**src/rtl/lsu_arb_pkg.sv**
```systemverilog
`default_nettype none
// ============================================================================
// Module   : lsu_arb_pkg
// Brief    : Shared types and constants for the load/store unit arbiter:
//            FSM state encoding, mem_op codes and the alignment check.
// Revision : 1.0 - initial release
// ============================================================================
package lsu_arb_pkg;

    typedef enum logic [1:0] {
        IDLE  = 2'd0,
        ISSUE = 2'd1,
        RESP  = 2'd2
    } state_e;

    localparam logic [2:0] MEM_B       = 3'b000;
    localparam logic [2:0] MEM_H       = 3'b001;
    localparam logic [2:0] MEM_W       = 3'b010;
    localparam logic [2:0] MEM_BU      = 3'b100;
    localparam logic [2:0] MEM_HU      = 3'b101;
    localparam logic [2:0] MEM_OP_IDLE = 3'b010;

    // Undefined op codes report as misaligned so they never touch memory.
    function automatic logic is_aligned(input logic [2:0] op, input logic [1:0] addr_lo);
        case (op)
            MEM_B, MEM_BU: return 1'b1;
            MEM_H, MEM_HU: return ~addr_lo[0];
            MEM_W:         return (addr_lo == 2'b00);
            default:       return 1'b0;
        endcase
    endfunction

endpackage
`default_nettype wire

```
**src/rtl/lsu_arbiter_rr.sv**
```systemverilog
`default_nettype none
// ============================================================================
// Module   : rr_arbiter
// Brief    : Combinational round-robin arbiter. Search starts at the
//            requester after i_last_grant and wraps; one-hot grant plus index.
// Revision : 1.0 - initial release
// ============================================================================
module rr_arbiter #(
    parameter  int NUM_REQ = 2,
    localparam int IDX_W   = $clog2(NUM_REQ)
) (
    input  logic [NUM_REQ-1:0] i_req,
    input  logic [IDX_W-1:0]   i_last_grant,
    input  logic               i_en,
    output logic [NUM_REQ-1:0] o_grant,
    output logic [IDX_W-1:0]   o_grant_idx
);

    int   w_cand;
    logic w_found;

    // Walk the requesters in priority order and grant the first one found.
    always_comb begin
        o_grant     = '0;
        o_grant_idx = '0;
        w_found     = 1'b0;
        w_cand      = 0;
        if (i_en) begin
            for (int off = 1; off <= NUM_REQ; off++) begin
                w_cand = int'(i_last_grant) + off;
                if (w_cand >= NUM_REQ) begin
                    w_cand = w_cand - NUM_REQ;
                end
                if (!w_found && i_req[w_cand]) begin
                    w_found          = 1'b1;
                    o_grant[w_cand]  = 1'b1;
                    o_grant_idx      = IDX_W'(w_cand);
                end
            end
        end
    end

endmodule
`default_nettype wire

```
**src/rtl/lsu_arbiter.sv**
```systemverilog
`default_nettype none
// ============================================================================
// Module   : lsu_arbiter
// Brief    : Shares one load/store unit among NUM_REQ requesters with a
//            round-robin grant and a single outstanding transaction.
//            IDLE (grant) -> ISSUE (one LSU cycle) -> RESP (hold until taken).
// Revision : 1.0 - initial release
// ============================================================================
module lsu_arbiter
    import lsu_arb_pkg::*;
#(
    parameter  int NUM_REQ = 2,
    localparam int IDX_W   = $clog2(NUM_REQ)
) (
    input  logic                  clk_i,
    input  logic                  rst_i,
    input  logic [NUM_REQ-1:0]    req_valid_i,
    output logic [NUM_REQ-1:0]    req_ready_o,
    input  logic [NUM_REQ-1:0]    req_we_i,
    input  logic [NUM_REQ*32-1:0] req_addr_i,
    input  logic [NUM_REQ*32-1:0] req_wdata_i,
    input  logic [NUM_REQ*3-1:0]  req_op_i,
    output logic [NUM_REQ-1:0]    rsp_valid_o,
    input  logic [NUM_REQ-1:0]    rsp_ready_i,
    output logic [31:0]           rsp_rdata_o,
    output logic                  rsp_err_o,
    output logic                  lsu_st_en_o,
    output logic [31:0]           lsu_addr_o,
    output logic [31:0]           lsu_st_data_o,
    output logic [2:0]            lsu_mem_op_o,
    input  logic [31:0]           lsu_ld_data_i
);

    state_e             r_state;
    state_e             w_state_nxt;
    logic [IDX_W-1:0]   r_last_grant;
    logic [IDX_W-1:0]   r_idx;
    logic [IDX_W-1:0]   w_gnt_idx;
    logic [NUM_REQ-1:0] w_gnt;
    logic               w_arb_en;
    logic               w_accept;
    logic               w_rsp_done;
    logic [31:0]        w_sel_addr;
    logic [2:0]         w_sel_op;

    logic               r_we;
    logic               r_aligned;
    logic [31:0]        r_addr;
    logic [31:0]        r_wdata;
    logic [2:0]         r_op;
    logic [31:0]        r_rdata;
    logic               r_err;

    // Grants are only offered while idle and out of reset.
    assign w_arb_en   = (r_state == IDLE) && !rst_i;
    assign w_accept   = |w_gnt;
    assign w_rsp_done = (r_state == RESP) && rsp_ready_i[r_idx];
    assign w_sel_addr = req_addr_i[32*w_gnt_idx +: 32];
    assign w_sel_op   = req_op_i[3*w_gnt_idx +: 3];

    rr_arbiter #(
        .NUM_REQ (NUM_REQ)
    ) u_rr_arbiter (
        .i_req        (req_valid_i),
        .i_last_grant (r_last_grant),
        .i_en         (w_arb_en),
        .o_grant      (w_gnt),
        .o_grant_idx  (w_gnt_idx)
    );

    assign req_ready_o = w_gnt;

    // State register.
    always_ff @(posedge clk_i) begin
        if (rst_i) begin
            r_state <= IDLE;
        end else begin
            r_state <= w_state_nxt;
        end
    end

    // Next-state: accept -> one issue cycle -> hold response until taken.
    always_comb begin
        w_state_nxt = r_state;
        case (r_state)
            IDLE:    if (w_accept) w_state_nxt = ISSUE;
            ISSUE:   w_state_nxt = RESP;
            RESP:    if (w_rsp_done) w_state_nxt = IDLE;
            default: w_state_nxt = IDLE;
        endcase
    end

    // Request register: snapshot the winner so later input changes never reach the LSU.
    always_ff @(posedge clk_i) begin
        if (rst_i) begin
            r_last_grant <= IDX_W'(NUM_REQ - 1);
            r_idx        <= '0;
            r_we         <= 1'b0;
            r_aligned    <= 1'b0;
            r_addr       <= '0;
            r_wdata      <= '0;
            r_op         <= MEM_OP_IDLE;
        end else if (w_accept) begin
            r_last_grant <= w_gnt_idx;
            r_idx        <= w_gnt_idx;
            r_we         <= req_we_i[w_gnt_idx];
            r_aligned    <= is_aligned(w_sel_op, w_sel_addr[1:0]);
            r_addr       <= w_sel_addr;
            r_wdata      <= req_wdata_i[32*w_gnt_idx +: 32];
            r_op         <= w_sel_op;
        end
    end

    // Response register: load data captured at the end of ISSUE, zero for stores/errors.
    always_ff @(posedge clk_i) begin
        if (rst_i) begin
            r_rdata <= '0;
            r_err   <= 1'b0;
        end else if (r_state == ISSUE) begin
            r_rdata <= (!r_we && r_aligned) ? lsu_ld_data_i : 32'h0;
            r_err   <= ~r_aligned;
        end
    end

    // Output decode: LSU driven only in ISSUE, response presented only in RESP.
    always_comb begin
        lsu_st_en_o   = 1'b0;
        lsu_addr_o    = '0;
        lsu_st_data_o = '0;
        lsu_mem_op_o  = MEM_OP_IDLE;
        rsp_valid_o   = '0;
        rsp_rdata_o   = '0;
        rsp_err_o     = 1'b0;
        if (r_state == ISSUE) begin
            lsu_st_en_o   = r_we && r_aligned && !rst_i;
            lsu_addr_o    = r_addr;
            lsu_st_data_o = r_wdata;
            lsu_mem_op_o  = r_op;
        end
        if (r_state == RESP) begin
            rsp_valid_o[r_idx] = 1'b1;
            rsp_rdata_o        = r_rdata;
            rsp_err_o          = r_err;
        end
    end

endmodule
`default_nettype wire

```
**config.mk**
```make
export PLATFORM = asap7
export DESIGN_NAME = lsu_arbiter
export DESIGN_NICKNAME = d
export VERILOG_FILES = /design/src/rtl/lsu_arb_pkg.sv /design/src/rtl/lsu_arbiter_rr.sv /design/src/rtl/lsu_arbiter.sv
export SDC_FILE = /design/constraint.sdc
export NUM_CORES = 1
export LEC_CHECK = 0
export BUFFER_PORTS_ARGS = -buffer_cell BUFx2_ASAP7_75t_R
export CORE_MARGIN = 1.5
export CORE_UTILIZATION = 54
export CORNER = BC
export CTS_CLUSTER_DIAMETER = 30
export CTS_CLUSTER_SIZE = 8
export DETAILED_ROUTE_END_ITERATION = 12
export PLACE_DENSITY_LB_ADDON = 0.05
export SKIP_LAST_GASP = 1
export SLEW_MARGIN = 20
export SYNTH_ARGS = -nofsm -noshare
export SYNTH_HDL_FRONTEND = slang
export SYNTH_SLANG_ARGS = --single-unit
```
**constraint.sdc**
```tcl
# times in ps, capacitances in fF
create_clock -name clk_i -period 510 [get_ports clk_i]
set_input_delay 0 -clock clk_i [delete_from_list [all_inputs] [get_ports clk_i]]
set_output_delay 0 -clock clk_i [all_outputs]
set_load 3 [all_outputs]
```
; Word level (Yosys, flattened, before mapping)
; Index checks and enable logic that the tools add are counted.
[classes]
n_shift = 3
add_sub_neg = 4
eq_ne = 8
mul = 1
reduce_logical = 19
order_cmp = 9
bitwise_logic = 3
muxes = 41
[op_table]
columns = cell, count
row1 = 2-to-1 mux 32 bit, 8
row2 = variable part select 64 x 7 -> 32 bit, 2
row3 = >= comparator 32 x 1 -> 1 bit (second input constant), 2
row4 = >= comparator 32 x 3 -> 1 bit (second input constant), 2
row5 = < comparator 32 x 3 -> 1 bit (second input constant), 2
row6 = subtractor 32 x 3 -> 32 bit (second input constant), 2
row7 = 2-to-1 mux 1 bit, 20
row8 = 2-to-1 mux 2 bit, 7
row9 = logical AND 1 bit, 9
row10 = == test 3 bit (second input constant), 2
row11 = one-hot mux 2 bit (3 select lines), 1
row12 = OR reduction 2 bit, 3
row13 = variable part select 6 x 4 -> 3 bit, 1
row14 = logical NOT 2 bit, 2
row15 = < comparator 1 x 2 -> 1 bit (second input constant), 2
row16 = != test 2 bit (second input constant), 2
row17 = adder 1 x 2 -> 3 bit (second input constant), 1
row18 = demux 1 bit (select 1 bit), 3
row19 = == test 3 x 1 -> 1 bit (second input constant), 1
row20 = == test 3 x 2 -> 1 bit (second input constant), 1
row21 = logical NOT 1 bit, 3
row22 = logical NOT 3 bit, 1
row23 = multiplier 2 x 1 -> 3 bit (first input constant), 1
row24 = 2-to-1 mux 3 bit, 1
row25 = 8 further kinds, 9
[totals]
in_bits = 174
elab_cells = 98
out_inout_bits = 105
register_bits = 106

; Depth between registers and ports, before layout
; Gate-level depths: netlist of the first run.
[depth]
ltp_word = 18
ltp_mapped = 9
mapped_depth_nobuf = 6

; Hierarchy
; A second synthesis of the first run with hierarchy kept.
[hier_totals]
hier_cells = 676
hier_area_um2 = 82.639
[by_module_without_submodules]
columns = module, seq_area_each_um2, area_per_inst_um2, n_inst, cells_each
row1 = lsu_arbiter, 30.910, 82.217, 1, 671
row2 = rr_arbiter, 0.000, 0.423, 1, 5

; Least setup slack after synthesis of the first run
; Ideal clock, no wire load.
[synth_timing]
kind = register to register
from = reg r_state[1]
to = reg r_addr[22]
setup_time_ps = 10.1
path_slack_ps = 320.0
t_arrival_ps = 180.0
stages_incl_launch_ff = 8
n_path_buf = 3
synth_period_minus_slack_ps = 190.0
t_required_ps = 499.9
path_cell_list = DFFHQNx1 AND3x1 BUFx3 NAND2x2 BUFx3 BUFx2 OR2x2 OA211x2
[synth_via]
elab_chain_len = 4
word_cells_on_any_way = 6
classes_between = 1 x shift / 2 x mux / 3 x reduce/logical
[synth_rtl]
columns = element, line_no
row1 = start: declaration, lsu_arbiter.sv:34  ; state_e r_state;
row2 = start signal: assignment, lsu_arbiter.sv:78  ; r_state <= w_state_nxt;
row3 = logical NOT 2 bit *, lsu_arbiter.sv:55  ; assign w_arb_en = (r_state == IDLE) && !rst_i;
row4 = logical AND 1 bit *, lsu_arbiter.sv:55
row5 = 2-to-1 mux 1 bit or 2-to-1 mux 2 bit (tied branches), lsu_arbiter_rr.sv:28  ; if (i_en) begin
row6 = variable part select 64 x 7 -> 32 bit or OR reduction 2 bit (tied branches), "lsu_arbiter.sv:58, lsu_arbiter.sv:56"
row7 = end signal: assignment, lsu_arbiter.sv:108  ; r_addr <= w_sel_addr;
row8 = end: declaration, lsu_arbiter.sv:48  ; logic [31:0] r_addr;
; Mark *: on every way between the ends. The rest lies on a longest branch, timed or not.
; A chain may end at the register's enable or synchronous reset.

; Final worst setup path of the first run
[layout_timing]
from = reg r_state[0]
to = out lsu_st_data_o[22]
[layout_via]
elab_chain_len = 2
[layout_rtl]
columns = element, line_no
row1 = == test 2 x 1 -> 1 bit, lsu_arbiter.sv:134  ; if (r_state == ISSUE) begin
row2 = 2-to-1 mux 32 bit, lsu_arbiter.sv:134
row3 = end: declaration, lsu_arbiter.sv:29  ; output logic [31:0] lsu_st_data_o,
; Every way passes these cells.

==> results of run 1 <==
[power by group]
part / switching (uW) / internal, uW
Sequential: 19.7 / 347
Combinational: 112 / 148
Clock: 104 / 69.5
Total: 235 / 565
[cells by family (layout without fill, tap and decap cells)]
logic type      count (synthesis)  count (layout)
simple gates                  292             292
compound gates                178             178
buf+inv                       110             723
flops                         106             106
[state kept, by name, indices dropped and copies added (netlist names)]
| signal | count |
|---|---|
| r_we | 1 |
| r_addr | 32 |
| r_idx | 1 |
| r_op | 3 |
| r_last_grant | 1 |
| r_rdata | 32 |
| r_wdata | 32 |
| r_state | 2 |
| r_aligned | 1 |
| r_err | 1 |
[timing repair]
action / CTS / global route
setup endpoints to repair: 0 / 0
endpoints found under the hold margin: 105 / 68
hold buffers: 205 / 172
[final cells by class]
cell class,instances,area [sq um]
Clock inverter,1,0.102
Tap cell,90,2.62
Timing Repair Buffer,663,48.6
Clock buffer,14,1.49
Multi-Input combinational cell,470,45.5
Fill cell,557,19.1
Inverter,45,1.98
Sequential cell,106,30.9
[critical path, delay by kind of cell, from the launching register on]
kind / cells / cell delay [ps]
buffers and inverters: 4 / 133
AND/OR/NAND/NOR: 2 / 108
flip-flops: 1 / 38
[metrics by stage]
stage | hold slack, ps | setup WS, ps | cell area, sq um | std cells | power (uW)
after floorplan | 3.58 | 320 | 83.4 | 686 | 517
after global placement | 15.8 | 224 | 102 | 997 | 557
after detailed placement | 15.8 | 220 | 102 | 997 | 559
after CTS | -18.7 | 169 | 119 | 1217 | 759
after global routing | 1.65 | 153 | 131 | 1389 | 817
final | 2.36 | 166 | 131 | 1389 | 800
[worst paths after layout]
check,startpoint,to,slack (ps)
hold reg to reg,r_idx$_SDFFE_PP0P_,r_idx$_SDFFE_PP0P_,52
hold / removal,req_valid_i[0],r_state[0]$_SDFFE_PP0P_,2
setup reg to reg,r_state[0]$_SDFFE_PP0P_,r_wdata[27]$_SDFFE_PP0P_,205
setup / recovery,r_state[0]$_SDFFE_PP0P_,lsu_st_data_o[22],166
[layout by cell type (no fill, tap or decap), types with 2 or more instances in the layout]
cell type  instances
AO22x1            33
BUFx4              9
OA21x2             5
AOI21x1            3
NOR2x1           137
DFFHQNx1         106
AND3x1            38
AND2x2            36
BUFx6f             2
OR3x1              4
NAND2x2            2
OA211x2           67
INVx1             44
AO221x1            2
NAND2x1            7
AND4x1             2
OR2x2             62
OR4x1              2
BUFx3              6
BUFx2            658
AO21x1            65
[layer usage]
metal,global-route usage [%],up-vias,part of all wire (%)
M7,0,-,0
M3,24.4,831,51
M1,-,3508,-
M2,23.5,4711,30
M5,6.20,0,6.7
M6,0,0,0
M4,5.37,208,12
==> impl_results.md, run 1 <==
* M3 WL at between 1 and 1.5 mm
* Largest buffer count on any clock path at 2
* Skew-Pair Late Insertion Delay at between 40 and 50 ps
* Final setup violation count at 0
* Post-CTS Setup Bufs at 0
* Fraction of layout cells with a size suffix above 1 at between 60 and 70%
* Post-Syn Nets at 860
* Initial Util at a little under three fifths
* Top-count cell post-synth: NOR2x1
* Routed len/inst at 2.06 um
* Total GRT Usage at between 10% and 20%
* Clk slew on worst S/H paths at 21 ps
* Core box area at 150 sq um
* First-pass GRT wire length at 3.85 mm
* Max-Cap Viols at 0
* Final wirelength at around 2.9 mm
* Die width at 15.4 um
* CP required at a little over 500 ps
* M2 WL at approximately 860 um
* Sequential fraction of the synthesis area at 37.1%
* Final Core Density at ~87%
* I/O pin count at about 280
* Largest family of logic cells by synthesized area: simple AND/OR/NAND/NOR gates
* Crit-path slowest cell: NAND2x2
* Setup Skew at roughly 2.8 ps
* Mapped cell area at between 80 and 90 sq um
* Critical path peak fanout at 67
* DIE HEIGHT at between 15 and 20 um
* Synth unique cells at 26
* Max-slew violation count at 0
* Compound-Gate Fraction of Synth Area at 23.4%
* Syn avg cell area at 0.122 sq um
* Final hold vios at 0
* Nature of the critical path endpoint: output pin
* Achievable Freq at 2910 MHz
* Vias at ~9300
* Most frequent cells after synthesis: NOR2x1, DFFHQNx1, OA211x2, AO21x1, OR2x2
* XOR/XNOR Fraction of Synth Area at 0%
* Worst Hold Path Cells at 4
* Status: finished, final reports clean
* Post-CTS resize count at 0
* Sink Count at 106
* Async SR Flop Fraction at 0%
* Largest net degree at the start of global routing at 70
* Max IR drop VDD at approximately 2.5 mV
* Cell taking the most area after synthesis: DFFHQNx1
* Synth warn at 1
* Detail Route Antenna Nets at 0
* Setup TNS at 0 ps
* Die footprint at approximately 240 sq um
* Row cnt at 45
* Hpwl dp at between 1.5 and 2 mm
* Worst path cell trace: BUFx3 > INVx1 > NAND2x2 > BUFx3 > NOR2x1 > BUFx2
* Min cycle time layout at 344 ps
* Worst Reg-to-Reg Cells at 7
* Number of global-route vias before repair at slightly below 8000
* Num CTS Buffers at 9
* CP peak stage delay at 91 ps
* Final Cycle Share at between 60% and 70%
* Layout Nets at about 1500
* Mapped Cells at a little under 700
* Wire length on M4 at around 360 um
* Max_slew headroom at 30.2%
* Adder-Cell Fraction of Synth Area at 0%
* RSZ-0062 raised after global routing: no
* Crit Path Category: reg -> out
* Worst setup SP type: flip-flop
* Gpl congestion at around 0.56
* Root buffer cell: BUFx4
* Least-Margin Pin Slew at roughly 220 ps
* Overflow after GRT at 0
* DRC at 0
* Crit path top cell by count: BUFx3
* TritonRoute pass-1 iters at 4
* Pwr Density at roughly 6100 nW/um^2
* Share of the synthesized area in the top cell type at ~37%
* Yosys reg bits at about 110
* Port bufs at ~280
* Synth-to-Final Area Change at 57.3%
* Initial drt markers at 220
* CTS tree: done
* Leak pwr at around 0.084 uW
* H-tree depth at 3
* Ant. Diodes at 0
* Hold crit path type: in -> reg
* Post-synthesis simple-gate area fraction at a little over 30%
* Post-synth top flop: DFFHQNx1
* Top cells by area in the synthesized netlist: DFFHQNx1, NOR2x1, OA211x2, AO21x1, OR2x2
* Vias per Instance at roughly 6.7
* Worst EP arrival at approximately 340 ps
(Power assumes the default switching activity.)
==> run 2: changes to the inputs <==
CORE_UTILIZATION = 50   (was 54)
clock period = 360 ps   (was 510 ps; I/O delays follow)
==> run 2 against run 1 <==
  * The flow now finishes with violations (negative hold slack)
  * Die area is 6.4% higher
  * Worst hold slack worse by 2.5 ps
  * First-iteration DRC count down 6.8%
  * Design area up 0.53%
  * Critical endpoint is now lsu_addr_o[12]
==> impl_results.md, run 2 (same netlist as run 1, synthesis figures left out) <==
* Family with the most delay on the worst path: buffers and inverters
* Detail Route Antenna Nets at 0 (unchanged)
* Largest registers: r_addr (32), r_rdata (32), r_wdata (32)
* Setup Skew at 4.01 ps (+1.24 ps)
* Die footprint at 253 sq um (+6.4%)
* Ant. Diodes at 0 (unchanged)
* Post-CTS resize count at 0 (unchanged)
* Clk slew on worst S/H paths at 23 ps (+2 ps)
* Final Core Density at 80.8% (-6.4 points)
* Crit-path slowest cell: NAND2x2
* Fin area at 132 sq um (+0.53%)
* Sink Count at 106 (unchanged)
* Max-Cap Viols at 0 (unchanged)
* I/O pin count at 279 (unchanged)
* Initial Util at 51.1% (-4.4 points)
* Layout fillers at 737 (+32%)
* DRC at 0 (unchanged)
* Core box area at 163 sq um (+8.5%)
* Gpl congestion at 0.583 (+4.9%)
* Worst setup SP type: flip-flop
* # hold bufs at CTS at 204 (-0.49%)
* Min cycle time layout at between 300 and 400 ps
* First-pass GRT wire length at 3.78 mm (-1.7%)
* Post-CTS Setup Bufs at 0 (unchanged)
* M3 WL at 1.32 mm (-8.8%)
* Wire length on M4 at 313 um (-12%)
* Row cnt at 47 (+4.4%)
* Routed len/inst at 1.96 um (-4.8%)
* Die width at 15.9 um (+3.2%)
* Leak pwr at 0.0849 uW (+0.91%)
* Worst path cell trace: BUFx3 > INVx1 > NAND2x2 > BUFx6f > NOR2x1 > BUFx2
* Largest net degree at the start of global routing at 100 (+43%)
* Final wirelength at 2.73 mm (-4.5%)
* Synth-to-Final Area Change at 58.1%
* Fraction of layout cells with a size suffix above 1 at 65.7% (unchanged)
* Least-Margin Pin Slew at 239 ps (+15.4 ps)
* Storage element area at 30.9 sq um (unchanged)
* Nature of the critical path endpoint: output pin
* Most frequent cells in the layout: BUFx2, NOR2x1, DFFHQNx1
* Total power at 1180 uW (+47%)
* Crit Path Category: reg -> out
* Skew-Pair Late Insertion Delay at 50 ps (about the same)
* Overflow after GRT at 0 (unchanged)
* Status: complete, but fails checks
* Largest buffer count on any clock path at 2 (unchanged)
* DIE HEIGHT at 15.9 um (+3.2%)
* Worst EP arrival at 329 ps (-14 ps)
* TritonRoute pass-1 iters at 4 (unchanged)
* Layout Nets at 1470 (+0.068%)
* Max_slew headroom at 25.4% (-4.8 points)
* CP peak stage delay at 85 ps (-6 ps)
* Failing checks: negative hold slack
* Num CTS Buffers at 9 (unchanged)
* Vias per Instance at 6.39 (-4.1%)
* Critical path peak fanout at 63 (-6.0%)
* Final hold slack at -0.144 ps (-2.51 ps)
* Final setup violation count at 0 (unchanged)
* Max-slew violation count at 0 (unchanged)
* Port bufs at 278 (unchanged)
* Vias at 8904 (-3.8%)
* Hold crit path type: in -> reg
* Pwr Density at 8920 nW/um^2 (+46%)
* Number of global-route vias before repair at 7894 (-0.54%)
* Total GRT Usage at 11.6% (-0.59 points)
* Final Cycle Share at 91.5%
* Crit path buf inv count at 4 (unchanged)
* Commonest non-fill, non-tap cell in the layout: BUFx2
* CP required at 360 ps (-150 ps)
* DP Area at 102 sq um (+0.34%)
* RSZ-0062 raised after global routing: no
* Area of the multi-input gates at 45.5 sq um (unchanged)
* H-tree depth at 3 (unchanged)
* Setup TNS at 0 ps (unchanged)
* CTS tree: done
* Root buffer cell: BUFx4
* Achievable Freq at between 3000 and 4000 MHz
* Final hold vios at 1 (+1)
* Hpwl dp at 1.64 mm (+0.31%)
* Max IR drop VDD at 3.39 mV (+34%)
* Initial drt markers at 205 (-6.8%)
* M2 WL at 870 um (+1.4%)
[run 2: cell count changes in the layout (fill, tap and decap cells not counted), sizes merged]
cell	delta
INV	-1
BUF	+1
[run 2: where the power goes]
part           internal [uW]  switching [uW]  total (uW)
combinational            211             156         367
sequential               492            28.2         520
clock                    145             145         289
total                    847             329        1180
[run 2: tightest hold or removal path: stages]
cell    delay (ps)
BUFx2           13
NOR2x1           8
OR4x1           26
INVx1           14
[run 2: worst paths after layout]
path                      startpoint                       to  slack, ps  cells past startpoint
max          r_state[0]$_SDFFE_PP0P_           lsu_addr_o[12]         31                      6
min                   req_valid_i[0]  r_state[0]$_SDFFE_PP0P_       -0.1                      4
max reg2reg  r_state[0]$_SDFFE_PP0P_     r_op[2]$_SDFFE_PP0P_         57                      7
min reg2reg       r_idx$_SDFFE_PP0P_       r_idx$_SDFFE_PP0P_         50                      2
[run 2: metal layers]
metal	GRT usage [%]	up-vias
M1	-	3509
M2	23.4	4570
M3	22.1	644
M4	4.65	179
M5	6.84	2
M6	0	0
M7	0	-
[run 2: metrics by stage]
stage,worst slack (ps),hold slack [ps],cells
2_1_floorplan,170,3.58,686
3_3_place_gp,95.2,16.0,1003
3_5_place_dp,90.0,16.1,1003
4_1_cts,32.1,-19.4,1221
5_1_grt,19.7,0.315,1393
6_report,30.6,-0.144,1393
[run 2: layout make-up]
type | instances | share of cell area (%)
flip-flops and latches | 106 | 23.4
inverters | 45 | 1.50
clock buffers | 14 | 1.53
repair buffers | 664 | 37.0
well taps | 94 | 2.08
multi-input cells | 470 | 34.5
==> run 3: changes to the inputs <==
BUFFER_PORTS_ARGS = -buffer_cell BUFx4_ASAP7_75t_R   (was -buffer_cell BUFx2_ASAP7_75t_R)
==> run 3 against run 2 <==
  * Sequential cell count unchanged
  * Count of clock-buffer cells in the layout did not move
  * Largest power group unchanged
  * Total power is 0.58% higher
  * The run now ends clean
  * Setup slack better by 18 ps
  * Critical path depth is 1 higher
  * Core utilization up 2.3 points
==> impl_results.md, run 3 (same netlist as run 1, synthesis figures left out) <==
* Setup TNS at 0 ps (unchanged)
* DRC at 0 (unchanged)
* Die footprint at 253 sq um (unchanged)
* Die width at 15.9 um (unchanged)
* RSZ-0062 raised after global routing: no
* Final setup violation count at 0 (unchanged)
* Min cycle time layout at 312 ps (-17.7 ps)
* Status: finished, final reports clean
* First-pass GRT wire length at 3.81 mm (+0.74%)
* DIE HEIGHT at 15.9 um (unchanged)
* Hold crit path type: in -> reg
* Max-slew violation count at 0 (unchanged)
* Gpl congestion at 0.584 (+0.10%)
* Commonest non-fill, non-tap cell in the layout: BUFx2
* Row cnt at 47 (unchanged)
* Core box area at 163 sq um (unchanged)
* CP required at 405 ps (+45 ps)
* Skew-Pair Late Insertion Delay at 50 ps (about the same)
* Largest buffer count on any clock path at 2 (unchanged)
* Ant. Diodes at 0 (unchanged)
* Initial Util at 51.1% (unchanged)
* Detail Route Antenna Nets at 0 (unchanged)
* Max-Cap Viols at 0 (unchanged)
* Max_slew headroom at 10.5% (-15 points)
* Non-filler cells, final at 1336 (-4.1%)
* Largest registers: r_addr (32), r_rdata (32), r_wdata (32)
* Critical path peak fanout at 90 (+43%)
* Nature of the critical path endpoint: flip-flop
* Largest net degree at the start of global routing at 91 (-9.0%)
* Port bufs at 278 (unchanged)
* Crit Path Category: reg -> reg
* Least-Margin Pin Slew at 286 ps (+47.7 ps)
* Leak pwr at 0.0915 uW (+7.7%)
* Worst setup SP type: flip-flop
* Setup Skew at 3.69 ps (-0.310 ps)
* Initial drt markers at 188 (-8.3%)
* Layout Nets at 1411 (-4.0%)
* Clk slew on worst S/H paths at 24 ps (about the same)
* Fraction of layout cells with a size suffix above 1 at 64.1% (-1.6 points)
* Num CTS Buffers at 9 (unchanged)
* Final Cycle Share at 86.6% (-4.9 points)
* Root buffer cell: BUFx4
* Most frequent cells in the layout: BUFx2, BUFx4, NOR2x1
* Total GRT Usage at 11.8% (+0.19 points)
* Placed cells at 1003 (unchanged)
* CTS tree: done
* Post-CTS Setup Bufs at 0 (unchanged)
* Achievable Freq at 3210 MHz (+5.7%)
* Pwr Density at 8720 nW/um^2 (-2.2%)
* Final hold slack at 2.61 ps (+2.75 ps)
* H-tree depth at 3 (unchanged)
* Worst EP arrival at 357 ps (+28 ps)
* Number of global-route vias before repair at 7938 (+0.56%)
* Max IR drop VDD at 3.20 mV (-5.5%)
* Sink Count at 106 (unchanged)
* Final wirelength at 2.71 mm (-0.73%)
* Layout fillers at 693 (-6.0%)
* Overflow after GRT at 0 (unchanged)
* Vias per Instance at 6.53 (+2.1%)
* TritonRoute pass-1 iters at 4 (unchanged)
* Hpwl dp at 1.72 mm (+4.5%)
* # hold bufs at CTS at 205 (+0.49%)
* Post-CTS resize count at 0 (unchanged)
* Routed len/inst at 2.03 um (+3.5%)
* Vias at 8718 (-2.1%)
* Final hold vios at 0 (-1)
* I/O pin count at 279 (unchanged)
* Synth-to-Final Area Change at 62.6%
## run 3: cell types whose count changed in the layout (fill, tap and decap cells not counted)
cell | before | now
BUFx2 | 655 | 318
BUFx4 | 9 | 287
BUFx12 | 2 | 0
BUFx4f | 1 | 3
INVx3 | 0 | 1
INVx5 | 0 | 1
## run 3: layer usage
layer  GRT usage, %  up-vias  wire [um]
M1                -     3393          -
M2             23.2     4462        847
M3             22.6      678       1280
M4             5.91      185        368
M5             6.23        0        211
M6                0        0          0
M7                0        -          0
## run 3: final timing paths
| kind | slack (ps) | endpoint | start | depth (start not counted) |
|---|---|---|---|---|
| worst max register to register | 48 | r_wdata[1]$_SDFFE_PP0P_ | r_state[0]$_SDFFE_PP0P_ | 7 |
| worst min register to register | 52 | r_idx$_SDFFE_PP0P_ | r_idx$_SDFFE_PP0P_ | 2 |
| worst min-delay path | 3 | r_rdata[16]$_SDFFE_PP0P_ | lsu_ld_data_i[16] | 5 |
| worst max-delay path | 48 | r_wdata[1]$_SDFFE_PP0P_ | r_state[0]$_SDFFE_PP0P_ | 7 |
## run 3: where the power goes
group,switching [uW],internal [uW],leakage (uW)
clock,156,124,0.00158
sequential,27.1,492,0.0172
combinational,152,232,0.0726
total,335,848,0.0915
## run 3: layout make-up
class | count | area (sq um) | area share, %
Timing Repair Buffer | 605 | 52.5 | 38.7
Multi-Input combinational cell | 470 | 45.5 | 33.5
Sequential cell | 106 | 30.9 | 22.8
Tap cell | 94 | 2.74 | 2.02
Inverter | 45 | 1.98 | 1.46
Clock buffer | 14 | 1.78 | 1.31
Clock inverter | 2 | 0.175 | 0.129
## run 3: stage by stage
step	utilization (%)	instance area [sq um]	power [uW]	worst slack [ps]
floorplan	-	83.4	732	170
global placement	67.8	111	822	99.9
detailed placement	67.8	111	825	98.5
CTS	78.1	127	1140	53.1
global route	83.1	136	1210	39.7
finish	83.1	136	1180	48.3
## run 3: critical path, stage by stage, from the launching register on
cell      delay, ps
DFFHQNx1         42
BUFx3            35
AND5x2           37
BUFx6f           21
AND2x2           35
OA21x2           17
OA21x2           15
BUFx2            13
